## src/rtl/fouror_pkg.sv

```systemverilog
// Shared definitions for the fouror self-test sequencer: state codes,
// drv/obs bit positions and the golden fouror function.
package fouror_pkg;

    localparam logic [1:0] ST_IDLE   = 2'd0;
    localparam logic [1:0] ST_SETTLE = 2'd1;
    localparam logic [1:0] ST_CHECK  = 2'd2;
    localparam logic [1:0] ST_DONE   = 2'd3;

    localparam int unsigned DRV_A = 0;
    localparam int unsigned DRV_B = 1;
    localparam int unsigned DRV_C = 2;
    localparam int unsigned DRV_D = 3;

    localparam int unsigned OBS_E = 0;
    localparam int unsigned OBS_F = 1;
    localparam int unsigned OBS_G = 2;

    function automatic logic [2:0] fouror_golden(input logic [3:0] v);
        logic [2:0] r;
        r        = '0;
        r[OBS_E] = v[DRV_A] | v[DRV_B];
        r[OBS_F] = v[DRV_C] | v[DRV_D];
        r[OBS_G] = v[DRV_A] | v[DRV_B] | v[DRV_C] | v[DRV_D];
        return r;
    endfunction

endpackage

```

## src/rtl/fouror_ref.sv

```systemverilog
// Combinational golden model of fouror: expected e/f/g for an input vector.
module fouror_ref
    import fouror_pkg::*;
(
    input  logic [3:0] vec,
    output logic [2:0] exp
);

    assign exp = fouror_golden(vec);

endmodule

```

## src/rtl/fouror_sweep_ctrl.sv

```systemverilog
// Self-test sequencer: sweeps all 16 vectors into fouror, settles, samples
// e/f/g against the golden model and records pass/fail and the first error.
module fouror_sweep_ctrl
    import fouror_pkg::*;
#(
    parameter int unsigned SETTLE_CYC = 2
) (
    input  logic       clk,
    input  logic       rst,
    input  logic       start,
    input  logic [2:0] obs,
    output logic [3:0] drv,
    output logic       busy,
    output logic       done,
    output logic       pass,
    output logic [4:0] err_cnt,
    output logic       first_err_vld,
    output logic [3:0] first_err_vec,
    output logic [2:0] first_err_obs
);

    localparam logic [3:0] SETTLE_LAST = 4'(SETTLE_CYC - 1);

    logic [1:0] state;
    logic [3:0] vec;
    logic [3:0] cnt;
    logic [2:0] exp_obs;

    fouror_ref u_ref (
        .vec (vec),
        .exp (exp_obs)
    );

    // drv mirrors the vector counter; both only move on sweep start and CHECK exit
    assign drv  = vec;
    assign busy = (state == ST_SETTLE) || (state == ST_CHECK);
    assign done = (state == ST_DONE);

    always_ff @(posedge clk) begin
        if (rst) begin
            state         <= ST_IDLE;
            vec           <= '0;
            cnt           <= '0;
            pass          <= 1'b0;
            err_cnt       <= '0;
            first_err_vld <= 1'b0;
            first_err_vec <= '0;
            first_err_obs <= '0;
        end else begin
            case (state)
                ST_IDLE: begin
                    if (start) begin
                        vec           <= '0;
                        cnt           <= '0;
                        pass          <= 1'b0;
                        err_cnt       <= '0;
                        first_err_vld <= 1'b0;
                        first_err_vec <= '0;
                        first_err_obs <= '0;
                        state         <= ST_SETTLE;
                    end
                end
                ST_SETTLE: begin
                    cnt <= cnt + 4'd1;
                    if (cnt == SETTLE_LAST) begin
                        state <= ST_CHECK;
                    end
                end
                ST_CHECK: begin
                    if (obs != exp_obs) begin
                        err_cnt <= err_cnt + 5'd1;
                        if (!first_err_vld) begin
                            first_err_vld <= 1'b1;
                            first_err_vec <= vec;
                            first_err_obs <= obs;
                        end
                    end
                    if (vec == 4'hF) begin
                        state <= ST_DONE;
                    end else begin
                        vec   <= vec + 4'd1;
                        cnt   <= '0;
                        state <= ST_SETTLE;
                    end
                end
                ST_DONE: begin
                    pass  <= (err_cnt == 5'd0);
                    state <= ST_IDLE;
                end
                default: state <= ST_IDLE;
            endcase
        end
    end

endmodule

```

## config.mk

```make
export PLATFORM = asap7
export DESIGN_NAME = fouror_sweep_ctrl
export DESIGN_NICKNAME = d
export VERILOG_FILES = /design/src/rtl/fouror_pkg.sv /design/src/rtl/fouror_ref.sv /design/src/rtl/fouror_sweep_ctrl.sv
export SDC_FILE = /design/constraint.sdc
export NUM_CORES = 1
export LEC_CHECK = 0
export ABC_AREA = 1
export BUFFER_PORTS_ARGS = -buffer_cell BUFx2_ASAP7_75t_R
export CAP_MARGIN = 10
export CORE_ASPECT_RATIO = 0.9
export CORE_MARGIN = 2
export CORE_UTILIZATION = 57
export CORNER = TC
export DETAILED_ROUTE_END_ITERATION = 10
export GPL_ROUTABILITY_DRIVEN = 0
export PLACE_DENSITY = 0.88
export SLEW_MARGIN = 5
export SYNTH_ARGS = -nofsm -noshare
export SYNTH_HDL_FRONTEND = slang
export SYNTH_SLANG_ARGS = --single-unit
```

## constraint.sdc

```tcl
# times in ps, capacitances in fF
create_clock -name clk -period 250 [get_ports clk]
set_clock_uncertainty 20 [all_clocks]
set_input_delay 25 -clock clk [delete_from_list [all_inputs] [get_ports clk]]
set_output_delay 25 -clock clk [all_outputs]
set_load 10 [all_outputs]
```

Yosys cells after proc, flatten, opt, wreduce, memory -nomap -nowiden. Index checks and enable logic that the tools add are counted.

Add/subtract/negate cells: 3. $mul: 0. Divide/modulo/power cells: 0. Magnitude comparators: 0. Equality and inequality tests: 11. Shift-type cells: 0. Multiplexer cells: 23. Bitwise logic cells: 4. Reduce and logical (&&, ||, !) cells: 12.

Operator list (count): 4-bit two-way mux (5); 4-bit case mux with 2 select lines (2); 4-bit case mux with 3 select lines (1); 5-bit two-way mux (2); 5-bit case mux with 2 select lines (1); 3-bit two-way mux (3); 3-bit AND reduction (3); 4-bit by 1-bit adder with 4-bit output (second input constant) (2); 2-bit case mux with 4 select lines (1); 2-bit two-way mux (3); 2-bit inequality test (second input constant) (3); 3-bit case mux with 2 select lines (1); 5-bit by 1-bit adder with 5-bit output (second input constant) (1); 5-bit logical NOT (1); 2-bit == test (second input constant) (2); 4-bit by 1-bit == test with 1-bit output (second input constant) (1); 4-bit == test (second input constant) (1); 2-bit by 1-bit inequality test with 1-bit output (second input constant) (2); 1-bit bitwise OR (4); 1-bit case mux with 2 select lines (2); 2-bit AND reduction (2); 4-bit AND reduction (1); 2-bit nonzero test (2); 3-bit inequality test (1); other kinds (5) (6).

Register bits: 24. Bits in latches: 0. Memory bits (writable): 0. ROM bits: 0. Output and inout port bits: 20. Memories kept: 0.

Depth between registers and ports, before layout. Gate-level depths: netlist (run 1).

Word-level depth: 6. Depth in mapped cells: 9.

Hierarchy. From an unflattened synthesis (run 1), not the netlist that was laid out.

Cell total of the unflattened synthesis: 183. Area, all modules: 22.001 µm².

By module, submodules not included: fouror_sweep_ctrl (instances 1, cells an instance 178, area each 21.447 µm², sequential area each 6.998 µm²); fouror_ref (instances 1, cells an instance 5, area each 0.554 µm², sequential area each 0.000 µm²).

Least setup slack after synthesis (run 1). Ideal clock, no wire load.

Path kind: register to register. Start: register err_cnt[0]. End: register err_cnt[4]. Setup time: 21.5 ps. Arrival time: 234.1 ps. Path slack: -25.6 ps. Stages on the path, launching flop included: 7. Clock period less this slack: 275.6 ps. Cell sequence: DFFHQNx1 INVx1 AND3x1 NAND2x1 XOR2x2 NAND2x1 AOI21x1.

Longest elaborated chain between the ends: 3.

RTL lines: start: declaration (RTL line fouror_sweep_ctrl.sv:16) `output logic [4:0] err_cnt,`; start signal: assignment (RTL line fouror_sweep_ctrl.sv:71) `err_cnt <= err_cnt + 5'd1;`; 5-bit by 1-bit adder with 5-bit output (RTL line fouror_sweep_ctrl.sv:71); 5-bit two-way mux (RTL line fouror_sweep_ctrl.sv:70) `if (obs != exp_obs) begin`; 5-bit case mux with 2 select lines (RTL line fouror_sweep_ctrl.sv:50) `case (state)`.

Every way passes these cells. The select of a mux whose other input is x is not followed. A chain may end at the register's enable or synchronous reset.

Final worst setup path (run 1).
Start: register state[1]. End: output port busy.

Longest elaborated chain between the ends: 2.

RTL lines: start: declaration (RTL line fouror_sweep_ctrl.sv:24) `logic [1:0] state;`; start signal: assignment (RTL line fouror_sweep_ctrl.sv:41) `state <= ST_IDLE;`; start signal: assignment (RTL line fouror_sweep_ctrl.sv:60) `state <= ST_SETTLE;`; start signal: assignment (RTL line fouror_sweep_ctrl.sv:66) `state <= ST_CHECK;`; 2-bit by 1-bit == test with 1-bit output or 2-bit == test (tied branches) (RTL line fouror_sweep_ctrl.sv:36) `assign busy = (state == ST_SETTLE) || (state == ST_CHECK);`; 1-bit logical OR (*) (RTL line fouror_sweep_ctrl.sv:36); end: declaration (RTL line fouror_sweep_ctrl.sv:13) `output logic busy,`.

Every way passes the cells marked *; elsewhere a longest branch is shown, timed or not.

==> impl_results.md, run 1 <==
- Clk root buf: BUFx2
- Ports: 26
- H-tree depth: 1
- CTS clk-pin slew, worst paths: 44 ps
- Number of antenna repair diodes: 0
- WP buf/inv: 4
- Reg2reg end: err_cnt[0]$_SDFFE_PP0P_
- Synth area leader: DFFHQNx1
- Final max-slew violation count: 0
- Initial Utilization: 0.620
- First-pass GRT wire length: 725 um
- DR vias: 1626
- Crit-path most repeated cell: BUFx6f
- Post-DRT Antenna Nets: 0
- Count leader, synth: INVx1
- Global route total overflow: 0
- Final WL: 446 um
- Final worst-path setup slack: -22.3 ps
- Type of the worst setup path: flip-flop to output port
- Main synth FF type: DFFHQNx1
- Deepest clock path buffer count: 2
- Dpl ws: 5.34 ps
- Synth cell types: 25
- Failing checks: setup timing
- Syn_area_per_cell: 0.119 um^2
- Count of final hold-check violations: 0
- Fmax: 3670 MHz
- Reg-to-reg startpoint: state[1]$_SDFFE_PP0P_
- Top cells by count, synth: 30 x INVx1, 24 x DFFHQNx1, 20 x AOI21x1
- Final period util: 1.09
- Core Box Area: 34.4 um^2
- PortBufs: 25
- Vias/cell: 6.23
- Largest net degree at the start of global routing: 20
- Cell area power density: 9380 mW/mm^2
- Filler instances: 170
- Crit-path cells: BUFx3, NOR2x2, INVx3, BUFx6f, NAND2x2, BUFx6f
- Die Ht: 9.81 um
- Syn-to-layout area delta: 23.6%
- Hold_sp: obs[0]
- Synth warn: 1
- Worst-Skew Late Latency: between 50 and 60 ps
- Req. time, crit path: 205 ps
- Num CTS Buffers: 3
- Reg2Reg Depth: 9
- Synth top area share: 0.328
- Hold depth: 4
- Fin util: 0.767
- Crit path max fanout: 3
- Vias in the first global route: 1499
- Share of cells above drive strength 1: 0.362
- Final HPWL DP: 339 um
- DRC viols: 0
- Synthesized cell area: 21.3 um^2
- Maximum vdd ir drop: 3510 uV
- CP startpoint kind: flip-flop
- CTS tree: built
- Min Tclk post-route: 272 ps
- Number of clock sinks: 24
- Sequential share of the synthesized area: 0.328
- Critical Path Sink Type: output port
- Setup Total Neg Slack: -264 ps
- LEAKAGE: approximately 0.026 uW
- Overall Global Routing Usage: 0.0528
- Top cells by area, synth: DFFHQNx1 33%, AOI21x1 11%, NAND2x1 7.4%
- DRT Pass-1 Iters: 3
- Hold Crit Class: primary input to flip-flop
- RSZ-0062 raised after global routing: true
- Syn nets: 186
- Iter 0 DRT Violations: 6
- Worst rel slew slack: 0.675
- Fin nets: ~230
- Hold Path End: first_err_obs[0]$_SDFFE_PP0P_
- R2R setup slack: -21 ps
- Worst-Margin Slew: approximately 100 ps
- WL/cell: 1.71 um
- Die X-Extent: 10.5 um
- # setup viols final: 15
- Register bit count reported by yosys: 24
- # rows: 20
- Critical path arrival: 227 ps
- CP top delay family: buffers and inverters
- Worst hold margin: 1.73 ps
- Crit. Startpoint: state[1]$_SDFFE_PP0P_
- Max-Cap Viols: 0
- Async set-reset flop share out of synthesis: 0
- Crit-path slowest cell: DFFHQNx1
- Status: complete, but fails checks
- Synth Instances: 180
- Crit-path max cell delay: 69 ps
- Total die area: 102 um^2
final cells by class:
| cell class | count | area [um^2] | area share |
|---|---|---|---|
| clock buffers | 4 | 0.335 | 0.0127 |
| inverters | 35 | 1.76 | 0.0669 |
| multi-input cells | 114 | 12.1 | 0.460 |
| flip-flops and latches | 24 | 7.00 | 0.265 |
| well taps | 40 | 1.17 | 0.0442 |
| repair buffers | 44 | 3.99 | 0.151 |
logic make-up (layout without fill, tap and decap cells):
group	after synthesis	in the layout	synth area share
AND/OR/NAND/NOR	62	62	0.288
buffers and inverters	42	83	0.109
flip-flops	24	24	0.328
AO/OA/AOI/OAI	50	50	0.260
XOR/XNOR	2	2	0.0150
sequential cells by signal, summed over array words and instances, names as in the netlist:
| register | flops |
|---|---|
| pass | 1 |
| err_cnt | 5 |
| drv | 4 |
| first_err_vec | 4 |
| cnt | 4 |
| state | 2 |
| first_err_obs | 3 |
| first_err_vld | 1 |
worst reg2reg max path, stage by stage, from the launching register on:
cell	delay, ps
DFFHQNx1	69
BUFx3	30
NOR2x2	16
BUFx3	23
OAI21x1	12
NOR2x1	13
AOI21x1	13
BUFx6f	28
AO21x1	27
NOR2x1	10
per-stage QoR:
stage	total power, uW	instance area, um^2	cells
global route	254	26.4	261
global placement	185	24.7	247
floorplan	175	21.5	180
detailed placement	186	24.7	247
CTS	244	26.1	259
finish	248	26.4	261
power breakdown:
| part | switching [uW] | internal (uW) |
|---|---|---|
| sequential | 2.94 | 117 |
| combinational | 44.6 | 28.1 |
| clock | 35.3 | 19.7 |
metal layers:
metal / global-route usage / vias to the layer above / wire (um)
M4: 0.0133 / 22 / 33
M7: 0 / - / 0
M3: 0.118 / 90 / 243
M6: 0 / 0 / 0
M5: 0.0155 / 0 / 14
M1: - / 661 / -
M2: 0.106 / 853 / 155
layout by cell type (no fill, tap or decap):
cell       n
XOR2x2     2
BUFx6f     8
BUFx3     11
DFFHQNx1  24
AND3x1    14
BUFx2     27
AO21x1    11
OAI21x1   10
INVx1     22
BUFx4f     2
AND2x2     5
OR3x1      3
OA21x2     4
AOI211x1   2
AND4x1     1
AOI21x1   20
INVx3      3
OR4x1      1
NAND3x1    7
NOR2x2     3
AO21x2     1
INVx2     10
NAND2x2    2
OA211x2    2
NOR2x1     9
NAND2x1   17
worst max-delay path by stage:
stage                                                to  slack [ps]  cells past startpoint
after floorplan           first_err_obs[1]$_SDFFE_PP0P_           1                      9
after global placement          err_cnt[3]$_SDFFE_PP0P_          12                      8
after detailed placement        err_cnt[3]$_SDFFE_PP0P_           5                      8
after CTS                                          busy         -18                      6
after global routing                               busy         -30                      6
final                                              busy         -22                      6
timing repair:
| action | in CTS | in global routing |
|---|---|---|
| gates resized for setup | 10 | 5 |
| hold buffers | 1 | 0 |
| pin swaps | 1 | 1 |
| hold endpoints to repair | 14 | 0 |
| setup buffers | 7 | 2 |
| endpoints found under the setup margin | 7 | 21 |
Note: power is estimated with default switching activity, not from simulation.
==> run 2: changes to the inputs <==
CELL_PAD_IN_SITES_DETAIL_PLACEMENT = 2   (was default)
CELL_PAD_IN_SITES_GLOBAL_PLACEMENT = 2   (was default)
CORE_UTILIZATION = 38   (was 57)
PLACE_DENSITY = 0.92   (was 0.88)
clock period = 340 ps   (was 250 ps; I/O delays follow)
==> run 2 against run 1 <==
  * The flow now finishes without violations
  * Global-route usage fell by 1.0 points
  * Clock power fell by 40%
  * Critical endpoint unchanged
  * Final cell count fell by 3.1%
  * Flip-flop and latch count did not move
  * First-iteration DRC count rose to 8.0 times the previous value
  * Sequential share of layout area rose by 2.3 points
  * Hold slack improved by 3.9 ps
  * Sequential power fell by 27%
  * Via count fell by 7.7%
==> impl_results.md, run 2 (synthesis results as in run 1) <==
- Status: finished, final reports clean (was complete, but fails checks)
- Largest net degree at the start of global routing: 20 (unchanged)
- Finished Cell Area: 24.3 um^2 (was 26.4 um^2)
- Crit-path slowest cell: DFFHQNx1 (unchanged)
- Crit-path cells: INVx2, NOR2x1, INVx1, NAND2x1, BUFx2 (was BUFx3, NOR2x2, INVx3, BUFx6f, NAND2x2, BUFx6f)
- Vias in the first global route: 1536 (was 1499)
- Sequential group share of total power: 0.547 (was 0.484)
- Area of the multi-input gates: 12.0 um^2 (was 12.1 um^2)
- CP top delay family: buffers and inverters (unchanged)
- Comb power frac: 0.249 (was 0.294)
- Biggest register: err_cnt (unchanged)
- Type of the worst setup path: flip-flop to output port (unchanged)
- CP startpoint kind: flip-flop (unchanged)
- Fin nets: 211 (was 228)
- Critical Path Sink Type: output port (unchanged)
- Hold Crit Class: primary input to flip-flop (unchanged)
- Final WL: 457 um (was 446 um)
- First-pass GRT wire length: 730 um (was 725 um)
- Global route total overflow: 0 (unchanged)
- Die Ht: 11.1 um (was 9.81 um)
- Crit-path max cell delay: 76 ps (was 69 ps)
- Syn-to-layout area delta: 13.9% (was 23.6%)
- Iter 0 DRT Violations: 48 (was 6)
- Placed Area: 24.1 um^2 (was 24.7 um^2)
- Overall Global Routing Usage: 0.0426 (was 0.0528)
- Critical path arrival: 270 ps (was 227 ps)
- WP buf/inv: 3 (was 4)
- Post-DRT Antenna Nets: 0 (unchanged)
- DRT Pass-1 Iters: 2 (was 3)
- Worst-Margin Slew: 124 ps (was 104 ps)
- Final HPWL DP: 388 um (was 339 um)
- Final max-slew violation count: 0 (unchanged)
- Req. time, crit path: 286 ps (was 205 ps)
- Share of cells above drive strength 1: 0.256 (was 0.362)
- DR vias: 1501 (was 1626)
- RSZ-0062 raised after global routing: false (was true)
- Crit path max fanout: 13 (was 3)
- Total die area: 132 um^2 (was 102 um^2)
- PortBufs: 25 (unchanged)
- Max reg flops: 5 (unchanged)
- Min Tclk post-route: between 300 and 400 ps
- Postcts setup bufs: 0 (was 7)
- Number of clock sinks: 24 (unchanged)
- Clk root buf: BUFx2 (unchanged)
- # setup viols final: 0 (was 15)
- Cts hold-fix bufs: 0 (was 1)
- DRC viols: 0 (unchanged)
- Commonest cells after routing, fill and taps aside: 30 x INVx1, 28 x BUFx2, 24 x DFFHQNx1 (was 27 x BUFx2, 24 x DFFHQNx1, 22 x INVx1)
- CTS tree: built (unchanged)
- Post-CTS resize count: 0 (was 10)
- Max-Cap Viols: 0 (unchanged)
- Fmax: around 3100 MHz
- WL/cell: 1.81 um (was 1.71 um)
- Count of final hold-check violations: 0 (unchanged)
- P_int: 106 uW (was 165 uW)
- Vias/cell: 5.93 (was 6.23)
- Num CTS Buffers: 3 (unchanged)
- Filler instances: 381 (was 170)
- Worst-Skew Late Latency: 48 ps (was 50 ps)
- Maximum vdd ir drop: 1930 uV (was 3510 uV)
- Ports: 26 (unchanged)
- Final period util: 0.952
- Initial Utilization: 0.404 (was 0.620)
- Sw frac: 0.342 (was 0.335)
- Most common cell after layout, fill and taps aside: INVx1 (was BUFx2)
- H-tree depth: 1 (unchanged)
- Setup Total Neg Slack: 0 ps (was -264 ps)
- # rows: 25 (was 20)
- Die X-Extent: 11.9 um (was 10.5 um)
- Register area: 7.00 um^2 (unchanged)
- LEAKAGE: 0.0215 uW (was 0.0260 uW)
- Clock power share: 0.204 (was 0.222)
- Core Box Area: 52.9 um^2 (was 34.4 um^2)
- Cell area power density: 6640 mW/mm^2 (was 9380 mW/mm^2)
- Switching power: 55.2 uW (was 82.9 uW)
- Deepest clock path buffer count: 2 (unchanged)
- Worst rel slew slack: 0.613 (was 0.675)
- CTS clk-pin slew, worst paths: 38 ps (was 44 ps)
- Number of antenna repair diodes: 0 (unchanged)
==> run 2: final cells by class <==
class	count	area share
inverter	35	0.0671
tap	50	0.0600
timing repair buffer	27	0.0821
multi-input combinational	114	0.494
clock buffer	3	0.00899
sequential	24	0.288
==> run 2: worst paths after layout <==
path / startpoint / to / slack (ps) / depth (start not counted)
setup / recovery: state[1]$_SDFFE_PP0P_ / busy / 16 / 5
hold / removal: rst / drv[1]$_SDFFE_PP0P_ / 6 / 2
setup reg to reg: drv[0]$_SDFFE_PP0P_ / first_err_obs[1]$_SDFFE_PP0P_ / 58 / 7
hold reg to reg: cnt[2]$_SDFFE_PP0P_ / cnt[2]$_SDFFE_PP0P_ / 42 / 1
==> run 2: routing by layer <==
metal,wire length (um),up-vias,share of wire,global-route usage
M7,0,-,0,0
M6,0,0,0,0
M5,14,0,0.031,0.00808
M4,28,17,0.061,0.0185
M3,242,40,0.53,0.0962
M2,171,818,0.37,0.0810
M1,-,626,-,-
==> run 2: per-stage QoR <==
stage	total power [uW]	cells	util	worst slack, ps	hold slack (ps)
finish	161	253	0.460	16.4	5.61
global route	166	253	0.460	5.36	6.55
CTS	163	253	0.460	14.5	4.89
detailed placement	133	250	0.456	62.2	43.7
global placement	132	250	0.456	69.8	41.8
floorplan	128	180	-	64.4	39.2
==> run 2: power groups by stage <==
| stage | Sequential [uW] | Combinational, uW | Clock, uW |
|---|---|---|---|
| floorplan | 92.1 | 35.8 | 0 |
| global placement | 92.1 | 40.0 | 0 |
| detailed placement | 92.2 | 40.4 | 0 |
| CTS | 88.2 | 40.5 | 34.3 |
| global route | 88.3 | 42.0 | 36.0 |
| finish | 88.2 | 40.2 | 33.0 |
